===== src/rtl/mips_pkg.sv =====
// Shared MIPS decode constants and the MDU sequencer state type.
package mips_pkg;

  localparam logic [5:0] OP_RTYPE = 6'h00;
  localparam logic [5:0] OP_J     = 6'h02;
  localparam logic [5:0] OP_JAL   = 6'h03;
  localparam logic [5:0] OP_BEQ   = 6'h04;
  localparam logic [5:0] OP_BNE   = 6'h05;
  localparam logic [2:0] OP_STORE = 3'b101;

  localparam logic [5:0] FN_SLL   = 6'h00;
  localparam logic [5:0] FN_SRL   = 6'h02;
  localparam logic [5:0] FN_SRA   = 6'h03;
  localparam logic [5:0] FN_MFHI  = 6'h10;
  localparam logic [5:0] FN_MTHI  = 6'h11;
  localparam logic [5:0] FN_MFLO  = 6'h12;
  localparam logic [5:0] FN_MTLO  = 6'h13;
  localparam logic [5:0] FN_MULT  = 6'h18;
  localparam logic [5:0] FN_MULTU = 6'h19;
  localparam logic [5:0] FN_DIV   = 6'h1A;
  localparam logic [5:0] FN_DIVU  = 6'h1B;

  typedef enum logic {
    IDLE = 1'b0,
    RUN  = 1'b1
  } mdu_state_e;

endpackage


===== src/rtl/pipeline_stall_controller_if.sv =====
// ID/EX hazard inputs and stall/flush/MDU control outputs.
interface pipeline_stall_controller_if;
  logic [5:0] id_opcode;
  logic [5:0] id_func;
  logic [4:0] id_rs;
  logic [4:0] id_rt;
  logic       ex_mem_read;
  logic [4:0] ex_write_reg;
  logic       ex_branch_taken;
  logic       pc_stall;
  logic       ifid_stall;
  logic       idex_bubble;
  logic       ifid_flush;
  logic       mdu_start;
  logic       mdu_is_div;
  logic       mdu_busy;
  logic       mdu_done;

  modport master (
    output id_opcode, id_func, id_rs, id_rt,
    output ex_mem_read, ex_write_reg, ex_branch_taken,
    input  pc_stall, ifid_stall, idex_bubble, ifid_flush,
    input  mdu_start, mdu_is_div, mdu_busy, mdu_done
  );

  modport slave (
    input  id_opcode, id_func, id_rs, id_rt,
    input  ex_mem_read, ex_write_reg, ex_branch_taken,
    output pc_stall, ifid_stall, idex_bubble, ifid_flush,
    output mdu_start, mdu_is_div, mdu_busy, mdu_done
  );
endinterface


===== src/rtl/mdu_sequencer.sv =====
// MDU launch/countdown FSM: busy for N cycles after start, then a done pulse.
module mdu_sequencer
  import mips_pkg::*;
#(
  parameter int MULT_CYCLES = 4,
  parameter int DIV_CYCLES  = 32,
  parameter int CNT_W       = 6
) (
  input  logic clk,
  input  logic rst,
  input  logic issue,
  input  logic is_div,
  output logic start,
  output logic start_is_div,
  output logic busy,
  output logic done
);

  mdu_state_e       state_q, state_d;
  logic [CNT_W-1:0] cnt_q, cnt_d;
  logic             done_q, done_d;

  always_ff @(posedge clk or posedge rst) begin
    if (rst) begin
      state_q <= IDLE;
      cnt_q   <= '0;
      done_q  <= 1'b0;
    end else begin
      state_q <= state_d;
      cnt_q   <= cnt_d;
      done_q  <= done_d;
    end
  end

  always_comb begin
    state_d      = state_q;
    cnt_d        = cnt_q;
    done_d       = 1'b0;
    start        = 1'b0;
    start_is_div = 1'b0;
    unique case (state_q)
      IDLE: begin
        if (issue) begin
          start        = 1'b1;
          start_is_div = is_div;
          state_d      = RUN;
          cnt_d        = is_div ? CNT_W'(DIV_CYCLES - 1)
                                : CNT_W'(MULT_CYCLES - 1);
        end
      end
      RUN: begin
        if (cnt_q == '0) begin
          state_d = IDLE;
          done_d  = 1'b1;
        end else begin
          cnt_d = cnt_q - 1'b1;
        end
      end
      default: state_d = IDLE;
    endcase
  end

  assign busy = (state_q == RUN);
  assign done = done_q;

endmodule


===== src/rtl/pipeline_stall_controller.sv =====
// Load-use interlock, HI/LO hold, MDU issue and branch flush for the pipeline.
module pipeline_stall_controller
  import mips_pkg::*;
#(
  parameter int MULT_CYCLES = 4,
  parameter int DIV_CYCLES  = 32,
  parameter int CNT_W       = 6
) (
  input logic clk,
  input logic rst,
  pipeline_stall_controller_if.slave bus
);

  logic is_rtype, is_shift, is_jump;
  logic uses_rs, uses_rt;
  logic is_mdu_op, is_div, is_hilo_use;
  logic load_use, mdu_hold, stall, issue;
  logic busy;

  assign is_rtype = (bus.id_opcode == OP_RTYPE);
  assign is_jump  = (bus.id_opcode == OP_J) ||
                    (bus.id_opcode == OP_JAL);
  assign is_shift = is_rtype &&
                    ((bus.id_func == FN_SLL) ||
                     (bus.id_func == FN_SRL) ||
                     (bus.id_func == FN_SRA));

  assign uses_rs = !is_jump && !is_shift;
  assign uses_rt = is_rtype ||
                   (bus.id_opcode == OP_BEQ) ||
                   (bus.id_opcode == OP_BNE) ||
                   (bus.id_opcode[5:3] == OP_STORE);

  assign is_mdu_op = is_rtype &&
                     (bus.id_func >= FN_MULT) &&
                     (bus.id_func <= FN_DIVU);
  assign is_div      = bus.id_func[1];
  assign is_hilo_use = is_rtype &&
                       (bus.id_func >= FN_MFHI) &&
                       (bus.id_func <= FN_MTLO);

  assign load_use =
    bus.ex_mem_read && (bus.ex_write_reg != 5'd0) &&
    ((uses_rs && bus.id_rs == bus.ex_write_reg) ||
     (uses_rt && bus.id_rt == bus.ex_write_reg));

  assign mdu_hold = busy && (is_mdu_op || is_hilo_use);

  // Wrong-path ID instruction: a taken branch beats every stall.
  assign stall = !rst && (load_use || mdu_hold) &&
                 !bus.ex_branch_taken;
  assign issue = !rst && is_mdu_op && !load_use &&
                 !bus.ex_branch_taken;

  assign bus.pc_stall    = stall;
  assign bus.ifid_stall  = stall;
  assign bus.idex_bubble = stall || (!rst && bus.ex_branch_taken);
  assign bus.ifid_flush  = !rst && bus.ex_branch_taken;
  assign bus.mdu_busy    = busy;

  mdu_sequencer #(
    .MULT_CYCLES (MULT_CYCLES),
    .DIV_CYCLES  (DIV_CYCLES),
    .CNT_W       (CNT_W)
  ) u_seq (
    .clk          (clk),
    .rst          (rst),
    .issue        (issue),
    .is_div       (is_div),
    .start        (bus.mdu_start),
    .start_is_div (bus.mdu_is_div),
    .busy         (busy),
    .done         (bus.mdu_done)
  );

endmodule

===== src/flat_wrapper.sv =====
// flat-port wrapper written by rule: the top's interface ports become plain ports
module pipeline_stall_controller_flat import mips_pkg::*;
#(
  parameter int MULT_CYCLES = 4,
  parameter int DIV_CYCLES  = 32,
  parameter int CNT_W       = 6
)
  (clk, rst, bus_id_opcode, bus_id_func, bus_id_rs, bus_id_rt, bus_ex_mem_read, bus_ex_write_reg, bus_ex_branch_taken, bus_pc_stall, bus_ifid_stall, bus_idex_bubble, bus_ifid_flush, bus_mdu_start, bus_mdu_is_div, bus_mdu_busy, bus_mdu_done);
  pipeline_stall_controller_if bus_i ();
  input logic clk;
  input logic rst;
  input wire logic [$bits(bus_i.id_opcode)-1:0] bus_id_opcode;
  input wire logic [$bits(bus_i.id_func)-1:0] bus_id_func;
  input wire logic [$bits(bus_i.id_rs)-1:0] bus_id_rs;
  input wire logic [$bits(bus_i.id_rt)-1:0] bus_id_rt;
  input wire logic [$bits(bus_i.ex_mem_read)-1:0] bus_ex_mem_read;
  input wire logic [$bits(bus_i.ex_write_reg)-1:0] bus_ex_write_reg;
  input wire logic [$bits(bus_i.ex_branch_taken)-1:0] bus_ex_branch_taken;
  output wire logic [$bits(bus_i.pc_stall)-1:0] bus_pc_stall;
  output wire logic [$bits(bus_i.ifid_stall)-1:0] bus_ifid_stall;
  output wire logic [$bits(bus_i.idex_bubble)-1:0] bus_idex_bubble;
  output wire logic [$bits(bus_i.ifid_flush)-1:0] bus_ifid_flush;
  output wire logic [$bits(bus_i.mdu_start)-1:0] bus_mdu_start;
  output wire logic [$bits(bus_i.mdu_is_div)-1:0] bus_mdu_is_div;
  output wire logic [$bits(bus_i.mdu_busy)-1:0] bus_mdu_busy;
  output wire logic [$bits(bus_i.mdu_done)-1:0] bus_mdu_done;
  assign bus_i.id_opcode = bus_id_opcode;
  assign bus_i.id_func = bus_id_func;
  assign bus_i.id_rs = bus_id_rs;
  assign bus_i.id_rt = bus_id_rt;
  assign bus_i.ex_mem_read = bus_ex_mem_read;
  assign bus_i.ex_write_reg = bus_ex_write_reg;
  assign bus_i.ex_branch_taken = bus_ex_branch_taken;
  assign bus_pc_stall = bus_i.pc_stall;
  assign bus_ifid_stall = bus_i.ifid_stall;
  assign bus_idex_bubble = bus_i.idex_bubble;
  assign bus_ifid_flush = bus_i.ifid_flush;
  assign bus_mdu_start = bus_i.mdu_start;
  assign bus_mdu_is_div = bus_i.mdu_is_div;
  assign bus_mdu_busy = bus_i.mdu_busy;
  assign bus_mdu_done = bus_i.mdu_done;
  pipeline_stall_controller #(.MULT_CYCLES(MULT_CYCLES), .DIV_CYCLES(DIV_CYCLES), .CNT_W(CNT_W)) u_core (.clk(clk), .rst(rst), .bus(bus_i));
endmodule

===== config.mk =====
export PLATFORM = asap7
export DESIGN_NAME = pipeline_stall_controller_flat
export DESIGN_NICKNAME = d
export VERILOG_FILES = /design/src/rtl/mips_pkg.sv /design/src/rtl/pipeline_stall_controller_if.sv /design/src/rtl/mdu_sequencer.sv /design/src/rtl/pipeline_stall_controller.sv /design/src/flat_wrapper.sv
export SDC_FILE = /design/constraint.sdc
export NUM_CORES = 1
export LEC_CHECK = 0
export BUFFER_PORTS_ARGS = -buffer_cell BUFx2_ASAP7_75t_R
export CELL_PAD_IN_SITES_DETAIL_PLACEMENT = 1
export CELL_PAD_IN_SITES_GLOBAL_PLACEMENT = 1
export CORE_MARGIN = 1
export CORE_UTILIZATION = 41
export CORNER = TC
export CTS_BUF_LIST = BUFx8_ASAP7_75t_R
export DETAILED_ROUTE_END_ITERATION = 8
export PLACE_DENSITY_LB_ADDON = 0.1
export SYNTH_ARGS = -nofsm -noshare
export SYNTH_HDL_FRONTEND = slang
export SYNTH_HIERARCHICAL = 1
export SYNTH_MINIMUM_KEEP_SIZE = 0
export SYNTH_SLANG_ARGS = --single-unit

===== constraint.sdc =====
# times in ps, capacitances in fF
create_clock -name clk -period 670 [get_ports clk]
set_input_delay 33.5 -clock clk [delete_from_list [all_inputs] [get_ports clk]]
set_output_delay 33.5 -clock clk [all_outputs]
set_load 2 [all_outputs]

Word level (Yosys, flattened, before mapping)
Cells that the tools add are included.
{"block": "op_classes", "reduce_logical": 37, "n_eq_ne": 11, "order_cmp": 4, "add_sub_neg": 1, "muxes": 12, "bitwise": 1}
{"op": "equality test 6 x 2 -> 1 bit, second input constant", "n": 4}
{"op": "logical NOT 6 bit", "n": 3}
{"op": "logical AND 1 bit", "n": 17}
{"op": "equality test 6 x 3 -> 1 bit, second input constant", "n": 2}
{"op": "greater-or-equal comparator 6 x 5 -> 1 bit, second input constant", "n": 2}
{"op": "less-or-equal comparator 6 x 5 -> 1 bit, second input constant", "n": 2}
{"op": "2-to-1 mux 6 bit", "n": 2}
{"op": "case mux 6 bit (2 select lines)", "n": 1}
{"op": "equality test 5 bit", "n": 2}
{"op": "logical OR 1 bit", "n": 10}
{"op": "2-to-1 mux 1 bit", "n": 7}
{"op": "subtractor 6 x 1 -> 6 bit, second input constant", "n": 1}
{"op": "logical NOT 1 bit", "n": 5}
{"op": "2-to-1 mux 5 bit", "n": 1}
{"op": "nonzero test 5 bit", "n": 1}
{"op": "equality test 3 bit, second input constant", "n": 1}
{"op": "!= test 2 x 1 -> 1 bit, second input constant", "n": 1}
{"op": "!= test 2 bit, second input constant", "n": 1}
{"op": "case mux 1 bit (2 select lines)", "n": 1}
{"op": "AND reduction 2 bit", "n": 1}
{"op": "NOT 1 bit", "n": 1}
{"block": "totals", "register_bits": 8, "elab_cells": 69}

Logic depth before layout (Yosys ltp)
Gate-level depths: netlist of the first run.
{"block": "depth", "word_depth": 14, "ltp_mapped": 8, "depth_no_buf": 8}

Modules after synthesis
Netlist of the first run, hierarchy kept.
{"mod": "mdu_sequencer", "cells_per_inst": 50, "instances": 1, "area_each_um2": 7.494, "seq_area_each_um2": 3.033}
{"mod": "pipeline_stall_controller", "cells_per_inst": 42, "instances": 1, "area_each_um2": 4.359, "seq_area_each_um2": 0.000}

Least setup slack after synthesis of the first run
OpenSTA, ideal clock, no wires.
{"block": "synth_path", "path_type": "input-to-reg", "from": "input port bus_id_opcode[2]", "to": "register u_core.u_seq.cnt_q[4]", "n_path_buf": 0, "setup_slack_ps": 345.1, "arrival_time_ps": 306.1, "cell_stages": 8, "setup_ps": 18.8, "cell_sequence": "OR4x1 -> OR5x1 -> OR4x1 -> AO32x1 -> NOR2x1 -> AND3x2 -> AO31x2 -> OR3x1"}
{"block": "synth_via", "elab_chain_cells": 12, "elab_cells_between_ends": 25}
{"element": "from (decl)", "line_no": "flat_wrapper.sv:12", "rtl": "input wire logic [$bits(bus_i.id_opcode)-1:0] bus_id_opcode;"}
{"element": "equality test 6 x 2 -> 1 bit (tied with other cells)", "line_no": "pipeline_stall_controller.sv:21", "rtl": "assign is_jump = (bus.id_opcode == OP_J) ||"}
{"element": "logical OR 1 bit (tied with other cells)", "line_no": "pipeline_stall_controller.sv:21"}
{"element": "logical NOT 1 bit or logical OR 1 bit (tied branches)", "line_no": "pipeline_stall_controller.sv:28, pipeline_stall_controller.sv:30"}
{"element": "logical AND 1 bit or logical OR 1 bit (tied branches)", "line_no": "pipeline_stall_controller.sv:28, pipeline_stall_controller.sv:31"}
{"element": "logical AND 1 bit (on tied branches)", "line_no": "pipeline_stall_controller.sv:44, pipeline_stall_controller.sv:45"}
{"element": "logical OR 1 bit", "line_no": "pipeline_stall_controller.sv:44", "rtl": "((uses_rs && bus.id_rs == bus.ex_write_reg) ||"}
{"element": "logical AND 1 bit", "line_no": "pipeline_stall_controller.sv:43", "rtl": "bus.ex_mem_read && (bus.ex_write_reg != 5'd0) &&"}
{"element": "logical NOT 1 bit", "line_no": "pipeline_stall_controller.sv:52", "rtl": "assign issue = !rst && is_mdu_op && !load_use &&"}
{"element": "logical AND 1 bit * (2 in series)", "line_no": "pipeline_stall_controller.sv:52"}
{"element": "named net u_core.issue", "line_no": "pipeline_stall_controller.sv:17", "rtl": "logic load_use, mdu_hold, stall, issue;"}
{"element": "!= test 2 x 1 -> 1 bit (no line) *"}
{"element": "AND reduction 2 bit (no line) *"}
{"element": "to (signal assigned)", "line_no": "mdu_sequencer.sv:30", "rtl": "cnt_q <= cnt_d;"}
{"element": "to (decl)", "line_no": "mdu_sequencer.sv:20", "rtl": "logic [CNT_W-1:0] cnt_q, cnt_d;"}
The timed path passes the listed nets; every way through them passes the cells marked *.
A chain may end at the register's enable or synchronous reset.

Final worst setup path of the first run
{"block": "layout_path", "from": "input port bus_id_opcode[3]", "to": "output port bus_mdu_start"}
{"block": "layout_via", "elab_chain_cells": 12, "elab_cells_between_ends": 26}
{"element": "equality test 6 x 2 -> 1 bit (tied with other cells)", "line_no": "pipeline_stall_controller.sv:21"}
{"element": "logical OR 1 bit (tied with other cells)", "line_no": "pipeline_stall_controller.sv:21"}
{"element": "logical NOT 1 bit or logical OR 1 bit (tied branches)", "line_no": "pipeline_stall_controller.sv:28, pipeline_stall_controller.sv:30"}
{"element": "logical AND 1 bit or logical OR 1 bit (tied branches)", "line_no": "pipeline_stall_controller.sv:28, pipeline_stall_controller.sv:31"}
{"element": "logical AND 1 bit (on tied branches)", "line_no": "pipeline_stall_controller.sv:44, pipeline_stall_controller.sv:45"}
{"element": "logical OR 1 bit", "line_no": "pipeline_stall_controller.sv:44"}
{"element": "logical AND 1 bit", "line_no": "pipeline_stall_controller.sv:43"}
{"element": "logical NOT 1 bit", "line_no": "pipeline_stall_controller.sv:52"}
{"element": "logical AND 1 bit * (2 in series)", "line_no": "pipeline_stall_controller.sv:52"}
{"element": "named net u_core.issue", "line_no": "pipeline_stall_controller.sv:17"}
{"element": "2-to-1 mux 1 bit *", "line_no": "mdu_sequencer.sv:43", "rtl": "if (issue) begin"}
{"element": "2-to-1 mux 1 bit *", "line_no": "mdu_sequencer.sv:41", "rtl": "unique case (state_q)"}
{"element": "to (decl)", "line_no": "flat_wrapper.sv:23", "rtl": "output wire logic [$bits(bus_i.mdu_start)-1:0] bus_mdu_start;"}
Marks and branches as above.

==> metrics.cfg, run 1 <==
[worst_setup_path]
critPathMaxFanout = 5
cp.arrival_ps = 320
required_ps = 637
end_kind = output port
cp-start-kind = input pin
criticalPathCategory = in2out

[yosys]
syn_inst = 92
seq_area_frac_synth_pct = 25.6
ys_seq_elements = 8
synth_top_area_share_pct = 25.6
synth-warning-count = 34
yosysTopAreaCell = DFFASRHQNx1
synth_cell_types = 29
syn_avg_cell_area_um2 = 0.129
synth.area.top_cells = DFFASRHQNx1 26%, XNOR2x2 14%, INVx1 6.6%, OA211x2 5.9%, AND2x2 4.4%
synth_area_um2 = 11.9

[clock_tree]
hold_buffers = 0
postCtsSetupBuffers = 0
cts_tree = built
htreeDepth = 1
cts-root-buf = BUFx8
cts.sinks = 8
clk_latency_ps = 41
ctsLongestPathBuffers = 2
clk_pin_slew_ps = 10
cts_resized = 0
cts_buffers = 3

[global_routing]
grtUsagem4_pct = 4.15
gr-max-usage-layer = M2
grt_pass1_wl_um = 437
grt_pass1_vias = 1066
grtUsageTotal_pct = 6.54
use_m3_pct = 12.0
grt_max_degree = 11
overflow = 0
grt_use_m2_pct = 14.2

[power_and_ir_drop]
leakage_nw = 12.4
p_int_w = 0.0000387
cellPowerDensity_nw_per_um2 = 3540
power_frac_clock_pct = 35.3
vdd_drop_max_uv = 1830
pwr-share-comb_pct = 37.9
power_frac_seq_pct = 26.8
switching_share_pct = 32.5
switching_power_w = 0.0000186

[timing]
hold_violations = 0
max_freq_mhz = 2830
max_slew_margin_pct = 66.9
fin_crit_ps = 353
fin_crit_sh_pct = 52.8
rsz0062_at_grt = false
drv_slew = 0
setup_viol = 0
skew_ps = 1.10
setup_tns_ps = 0
tightest_slew_ps = 106

[cells_and_area]
area_delta_synth_final_pct = 36.6
drive_above_1_share_pct = 55.5
regArea_um2 = 3.03
final_cell_mix = 38 x BUFx2, 18 x INVx1, 10 x XNOR2x2, 8 x DFFASRHQNx1, 8 x TIEHIx1
fillers = 223
stdcell_count = 175
multi_input_area_um2 = 7.54
fin_area_um2 = 16.2
fin_nets = 170
mostFrequentLayoutCell = BUFx2
n_antenna_cell = 0

[placed_design]
place_area_um2 = 15.7
place.detailed.hpwl_um = 231
place_congestion = 0.516
place_inst = 172
port_buffers = 38

[detailed_routing]
drcViolationCount = 0
wl_per_cell_um = 1.52
firstDrtPassIters = 2
dr_wl_m4_um = 29
routed_wl_um = 266
viasPerCell = 5.74
vias = 1005
detail_route.iter0.violations = 13
wl_m3_um = 119
wl_m2_um = 100
antenna_left = 0

[flow_run]
drv_cap = 0

[floorplan]
num_rows = 19
die_area_um2 = 54.4
start_util_pct = 43.2
die_h_um = 7.38
io_pins = 39
die_w_um = 7.38
coreArea_um2 = 27.4

[status]
outcome = finished clean

[min_path]
hold_class = in2async

## worst paths after layout
kind | start | to | slack, ps | depth (start not counted)
setup / recovery | bus_id_opcode[3] | bus_mdu_start | 317 | 9
hold / removal | rst | u_core/u_seq/cnt_q[5]$_DFFE_PP0P_ | 11 | 2
setup reg to reg | u_core/u_seq/busy$_DFF_PP0_ | u_core/u_seq/cnt_q[4]$_DFFE_PP0P_ | 452 | 3
hold reg to reg | u_core/u_seq/cnt_q[0]$_DFFE_PP0P_ | u_core/u_seq/cnt_q[0]$_DFFE_PP0P_ | 93 | 1
max in group asynchronous | rst | u_core/u_seq/done$_DFF_PP0_ | 643 | 2
min in group clk | bus_id_func[1] | u_core/u_seq/cnt_q[4]$_DFFE_PP0P_ | 56 | 4
## synth_stat cells, drive strengths merged
| library cell | count |
|---|---|
| AND2 | 6 |
| AND3 | 4 |
| AND4 | 2 |
| AND5 | 1 |
| AO21 | 1 |
| AO31 | 2 |
| AO32 | 1 |
| AO33 | 1 |
| AOI21 | 1 |
| AOI211 | 1 |
| BUF | 3 |
| DFFASRHQN | 8 |
| INV | 19 |
| NAND2 | 4 |
| NAND3 | 1 |
| NOR2 | 5 |
| NOR3 | 1 |
| OA21 | 3 |
| OA211 | 6 |
| OA31 | 1 |
| OR2 | 2 |
| OR3 | 3 |
| OR4 | 3 |
| OR5 | 2 |
| TIEHI | 1 |
| XNOR2 | 10 |
## per-layer routing
metal  vias to the layer above  share of wire, %
M1                         394                 -
M2                         528                38
M3                          60                45
M4                          23                11
M5                           0               6.0
M6                           0                 0
M7                           -                 0
## power groups by stage
| stage | clock network (W) | logic (W) | registers, W |
|---|---|---|---|
| 6_report | 0.0000202 | 0.0000218 | 0.0000154 |
| 2_1_floorplan | 0 | 0.0000187 | 0.0000139 |
| 4_1_cts | 0.0000204 | 0.0000218 | 0.0000154 |
| 3_5_place_dp | 0 | 0.0000216 | 0.0000155 |
| 3_3_place_gp | 0 | 0.0000214 | 0.0000154 |
| 5_1_grt | 0.0000211 | 0.0000227 | 0.0000157 |
## flip-flops by register name, indices dropped and copies added, names as in the netlist
register / cells
u_core/u_seq/busy: 1
u_core/u_seq/cnt_q: 6
u_core/u_seq/done: 1
## stage by stage
stage | util (%) | worst slack [ps] | hold WS, ps | power (W)
final | 59.1 | 317 | 10.6 | 0.0000573
after global routing | 59.1 | 306 | 12.8 | 0.0000595
after CTS | 59.1 | 317 | 11.2 | 0.0000575
after detailed placement | 57.2 | 316 | 55.0 | 0.0000370
after global placement | 57.2 | 321 | 53.9 | 0.0000368
after floorplan | - | 345 | 29.1 | 0.0000326
## logic make-up after synthesis
family | after synthesis | share of synthesized area [%]
other | 1 | 0.369
buffers and inverters | 22 | 10.5
AOI/OAI and AO/OA | 17 | 19.7
DFF | 8 | 25.6
and+or+nand+nor | 34 | 30.4
xor gates and xnor gates | 10 | 13.5
## worst max-delay path, cell delays in order
cell and delay (ps):
BUFx2 19, OR4x1 41, OR5x1 58, OR4x1 40
AO32x1 37, NOR2x1 29, NAND2x1 20, INVx1 17
BUFx2 24
## layout make-up
cell class | instances | area share [%]
inverter | 19 | 5.40
sequential | 8 | 18.7
tie | 8 | 2.16
tap | 38 | 6.84
multi-input combinational | 61 | 46.5
timing repair buffer | 38 | 17.1
clock buffer | 3 | 3.24
(Power assumes the default switching activity.)
==> inputs of run 2 (changes only) <==
- CORE_UTILIZATION: 41 -> 34
- clock period: 670 -> 290 ps (I/O delays scaled with it)
==> run 2 against run 1 <==
Against the previous run:
- combinational power up 140%
- routed wire length up 6.4%
- hold slack worse by 1.3 ps
- first-iteration DRC count up 31%
- count of clock-buffer cells in the layout unchanged
- register-to-register slack worse by 370 ps
- power up 130%
- final area up 10%
- setup slack worse by 310 ps
==> metrics.cfg, run 2 (synthesized netlist as in run 1, its figures left out) <==
[power_and_ir_drop]
total_power_w = 0.000135
pwr-share-comb_pct = 39.2
switching_share_pct = 31.8
power_frac_clock_pct = 34.7
leakage_nw = 15.4
p_int_w = 0.0000918
power_frac_seq_pct = 26.1
vdd_drop_max_uv = 7560
switching_power_w = 0.0000429
cellPowerDensity_nw_per_um2 = 7560

[worst_setup_path]
end_kind = output port
critPathMaxFanout = 2
rrSetupSlack_ps = 78
required_ps = 276
cp.arrival_ps = 274
criticalPathCategory = in2out
cp-start-kind = input pin

[timing]
setup_tns_ps = 0
max_slew_margin_pct = 77.2
drv_slew = 0
fin_crit_ps = 288
skew_ps = 0.784
final.setup.worst_slack_ps = 1.82
rsz0062_at_grt = true
fin_crit_sh_pct = 99.4
max_freq_mhz = 3470
tightest_slew_ps = 72.9
setup_viol = 0
hold_violations = 0

[detailed_routing]
wl_per_cell_um = 1.50
firstDrtPassIters = 2
routed_wl_um = 283
wl_m2_um = 104
wl_m3_um = 126
dr_wl_m4_um = 28
drcViolationCount = 0
viasPerCell = 5.36
antenna_left = 0
detail_route.iter0.violations = 17
vias = 1013

[flow_run]
drv_cap = 0

[floorplan]
num_rows = 21
die_h_um = 7.90
die_w_um = 7.90
coreArea_um2 = 33.1
io_pins = 39
die_area_um2 = 62.5
start_util_pct = 35.8

[min_path]
hold_class = in2async

[clock_tree]
cts.sinks = 8
cts_buffers = 3
htreeDepth = 1
ctsLongestPathBuffers = 2
clk_latency_ps = 41
cts-root-buf = BUFx8
clk_pin_slew_ps = 10
cts_tree = built

[global_routing]
grt_pass1_vias = 1122
overflow = 0
grt_pass1_wl_um = 483
grt_max_degree = 10
grtUsageTotal_pct = 6.15

[placed_design]
post-place-ws_ps = -18.1
place_congestion = 0.489
port_buffers = 38
place.detailed.hpwl_um = 240
place_inst = 184

[cells_and_area]
mostFrequentLayoutCell = BUFx2
n_antenna_cell = 0
largest_reg_flops = 6
drive_above_1_share_pct = 60.5
final_cell_mix = 33 x BUFx2, 17 x INVx1, 11 x BUFx3, 10 x XNOR2x2
largest_register = u_core/u_seq/cnt_q
area_delta_synth_final_pct = 50.3
stdcell_count = 189
fin_nets = 180
fillers = 262

[status]
outcome = finished clean

## run 2: what timing repair did
action                                 in CTS  in global routing
resized for setup                           4                 12
pin swaps                                   4                  6
hold buffers                                1                  0
setup endpoints to repair                   1                  3
setup buffers                               1                  1
endpoints found under the hold margin       8                  0
## run 2: area by class of cell
type                       instances  area (um2)  share of cell area (%)
inverter                          19       0.889                    4.99
timing repair buffer              48        4.04                    22.7
tie                                8       0.350                    1.96
clock buffer                       3       0.525                    2.95
tap                               42        1.22                    6.87
sequential                         8        3.03                    17.0
multi-input combinational         61        7.76                    43.5
## run 2: power by group through the flow
stage	Combinational [W]	Sequential, W	Clock (W)
6_report	0.0000528	0.0000352	0.0000467
5_1_grt	0.0000552	0.0000356	0.0000479
4_1_cts	0.0000516	0.0000351	0.0000472
3_5_place_dp	0.0000509	0.0000356	0
3_3_place_gp	0.0000506	0.0000355	0
2_1_floorplan	0.0000432	0.0000321	0
## run 2: metrics by stage
stage | area, um2 | hold slack [ps] | util [%]
5_1_grt | 17.8 | 11.8 | 53.9
2_1_floorplan | 12.3 | 10.1 | -
3_5_place_dp | 16.6 | 35.7 | 50.2
4_1_cts | 17.4 | 10.5 | 52.7
6_report | 17.8 | 9.34 | 53.9
3_3_place_gp | 16.6 | 35.4 | 50.2
## run 2: worst max-delay path, stage by stage
cell and delay [ps]:
BUFx12f 13, OR4x1 40, OR5x1 43, OR4x1 39
AO32x1 42, BUFx3 24, OA211x2 34, BUFx3 22
## run 2: worst paths after layout
path                                                        start                                end  cells past startpoint
min in group clk                                   bus_id_func[1]  u_core/u_seq/cnt_q[2]$_DFFE_PP0P_                      4
max in group asynchronous                                     rst        u_core/u_seq/busy$_DFF_PP0_                      3
worst max-delay path                             bus_id_opcode[5]                     bus_ifid_stall                      8
worst max register to register  u_core/u_seq/cnt_q[0]$_DFFE_PP0P_  u_core/u_seq/cnt_q[2]$_DFFE_PP0P_                      3
worst min-delay path                                          rst  u_core/u_seq/cnt_q[3]$_DFFE_PP0P_                      3
worst min register to register  u_core/u_seq/cnt_q[0]$_DFFE_PP0P_  u_core/u_seq/cnt_q[0]$_DFFE_PP0P_                      1
## run 2: metal layers
| metal | share of wire [%] | track usage [%] | vias up |
|---|---|---|---|
| M3 | 45 | 11.8 | 56 |
| M7 | 0 | 0 | - |
| M6 | 0 | 0 | 0 |
| M4 | 9.9 | 3.37 | 20 |
| M5 | 8.1 | 2.79 | 0 |
| M1 | - | - | 414 |
| M2 | 37 | 12.4 | 523 |
==> inputs of run 3 (changes only) <==
- CORE_MARGIN: 1 -> 2
==> run 3 against run 2 <==
Against the previous run:
- maximum frequency grew 1.8%
- global-route usage shrank 2.0 points
- first-iteration DRC count decreased by 53%
- utilization decreased by 0.62 points
- sequential share of layout area up 0.20 points
- largest cell class unchanged
==> metrics.cfg, run 3 (synthesized netlist as in run 1, its figures left out) <==
[floorplan]
num_rows = 21
coreArea_um2 = 33.1
die_w_um = 9.90
die_h_um = 9.90
die_area_um2 = 98.1
start_util_pct = 35.8
io_pins = 39

[timing]
fin_crit_ps = 283
whs_ps = 8.40
max_freq_mhz = 3530
rsz0062_at_grt = false
tightest_slew_ps = 73.5
skew_ps = 1.16
drv_slew = 0
max_slew_margin_pct = 77.0
hold_violations = 0
setup_viol = 0
final.setup.worst_slack_ps = 6.84
fin_crit_sh_pct = 97.6

[power_and_ir_drop]
power_frac_clock_pct = 35.5
p_int_w = 0.0000905
switching_share_pct = 32.4
leakage_nw = 14.9
cellPowerDensity_nw_per_um2 = 7610
pwr-share-comb_pct = 38.3
power_frac_seq_pct = 26.2
switching_power_w = 0.0000434
vdd_drop_max_uv = 6470

[cells_and_area]
final_cell_mix = 37 x BUFx2, 17 x INVx1, 13 x BUFx3, 10 x XNOR2x2
fin_nets = 182
drive_above_1_share_pct = 61.1
area_delta_synth_final_pct = 48.6
multi_input_area_um2 = 7.76
fillers = 258
largest_reg_flops = 6
n_antenna_cell = 0
largest_register = u_core/u_seq/cnt_q
regArea_um2 = 3.03
mostFrequentLayoutCell = BUFx2

[worst_setup_path]
end_kind = output port
required_ps = 276
cp.arrival_ps = 269
slowest_stage = OR5x1
reg2regPathDepth = 3
r2r-end = u_core/u_seq/cnt_q[2]$_DFFE_PP0P_
rrSetupSlack_ps = 79
path_cells = BUFx2 -> OR4x1 -> OR5x1 -> OR4x1 -> AO32x1 -> NOR2x2 -> AND3x4 -> BUFx3 -> BUFx3
r2r_start = u_core/u_seq/cnt_q[0]$_DFFE_PP0P_
criticalPathCategory = in2out
cp-start-kind = input pin
slowest_delay_ps = 43
critPathMaxFanout = 3

[clock_tree]
cts-root-buf = BUFx8
ctsLongestPathBuffers = 2
clk_latency_ps = 42
clk_pin_slew_ps = 11
htreeDepth = 1
cts.sinks = 8
cts_tree = built
cts_buffers = 3

[detailed_routing]
wl_m2_um = 109
antenna_left = 0
wl_per_cell_um = 1.72
detail_route.iter0.violations = 8
dr_wl_m4_um = 41
routed_wl_um = 328
viasPerCell = 5.29
maxUsedRoutingLayer = M5
firstDrtPassIters = 2
drcViolationCount = 0
wl_m3_um = 154
vias = 1011

[global_routing]
grt_pass1_wl_um = 530
overflow = 0
grt_pass1_vias = 1112
grt_max_degree = 10
grtUsageTotal_pct = 4.16

[placed_design]
port_buffers = 38
place_congestion = 0.497
place.detailed.hpwl_um = 294
post-place-ws_ps = -18.0

[min_path]
hold_class = in2async

[flow_run]
drv_cap = 0

[status]
outcome = finished clean

-- run 3: changes by cell type in the layout (fill, tap and decap cells not counted), sizes merged --
| cell | before | now |
|---|---|---|
| BUF | 51 | 53 |
-- run 3: what timing repair did --
item                                   CTS  global route
setup endpoints to repair                2             2
setup buffers                            1             1
resized for setup                        1             4
endpoints found under the hold margin    8             0
pin swaps                                1             0
hold buffers                             1             0
-- run 3: worst max path at each step --
stage                      from                                 to  slack, ps  cells after the start
4_1_cts        bus_id_opcode[3]                      bus_mdu_start        0.5                     10
3_5_place_dp   bus_id_opcode[3]  u_core/u_seq/cnt_q[4]$_DFFE_PP0P_        -18                      9
5_1_grt        bus_id_opcode[2]                     bus_mdu_is_div        0.4                      9
3_3_place_gp   bus_id_opcode[2]  u_core/u_seq/cnt_q[4]$_DFFE_PP0P_        -15                      9
2_1_floorplan  bus_id_opcode[2]  u_core/u_seq/cnt_q[4]$_DFFE_PP0P_        0.7                      8
6_report       bus_id_opcode[2]                     bus_mdu_is_div          7                      9
-- run 3: final cells by class --
class                      count  share of cell area [%]
sequential                     8                    17.2
timing repair buffer          50                    21.8
clock buffer                   3                    2.98
multi-input combinational     61                    44.0
inverter                      19                    5.05
tap                           42                    6.95
tie                            8                    1.99
-- run 3: metal layers --
| metal | vias up | track usage, % |
|---|---|---|
| M3 | 61 | 8.36 |
| M5 | 0 | 2.00 |
| M2 | 509 | 7.36 |
| M1 | 418 | - |
| M4 | 23 | 2.70 |
| M6 | 0 | 0 |
| M7 | - | 0 |
-- run 3: critical path: cells and delay by family --
kind / cells / cell delay [ps]
and+or+nand+nor: 5 / 164
buffers and inverters: 3 / 51
AOI/OAI and AO/OA: 1 / 38
-- run 3: power by group through the flow --
stage / Combinational (W) / Sequential (W) / Clock, W
floorplan: 0.0000432 / 0.0000321 / 0
global placement: 0.0000507 / 0.0000355 / 0
detailed placement: 0.0000511 / 0.0000353 / 0
CTS: 0.0000516 / 0.0000352 / 0.0000479
global route: 0.0000540 / 0.0000358 / 0.0000496
finish: 0.0000513 / 0.0000351 / 0.0000475
-- run 3: per-stage QoR --
stage | std cells | utilization, % | instance area (um2) | power (W) | setup TNS, ps
finish | 191 | 53.3 | 17.6 | 0.000134 | 0
global route | 191 | 53.3 | 17.6 | 0.000139 | 0
detailed placement | 185 | 50.4 | 16.7 | 0.0000864 | -109
floorplan | 99 | - | 12.3 | 0.0000753 | 0
global placement | 185 | 50.4 | 16.7 | 0.0000861 | -79.7
CTS | 190 | 52.7 | 17.4 | 0.000135 | 0
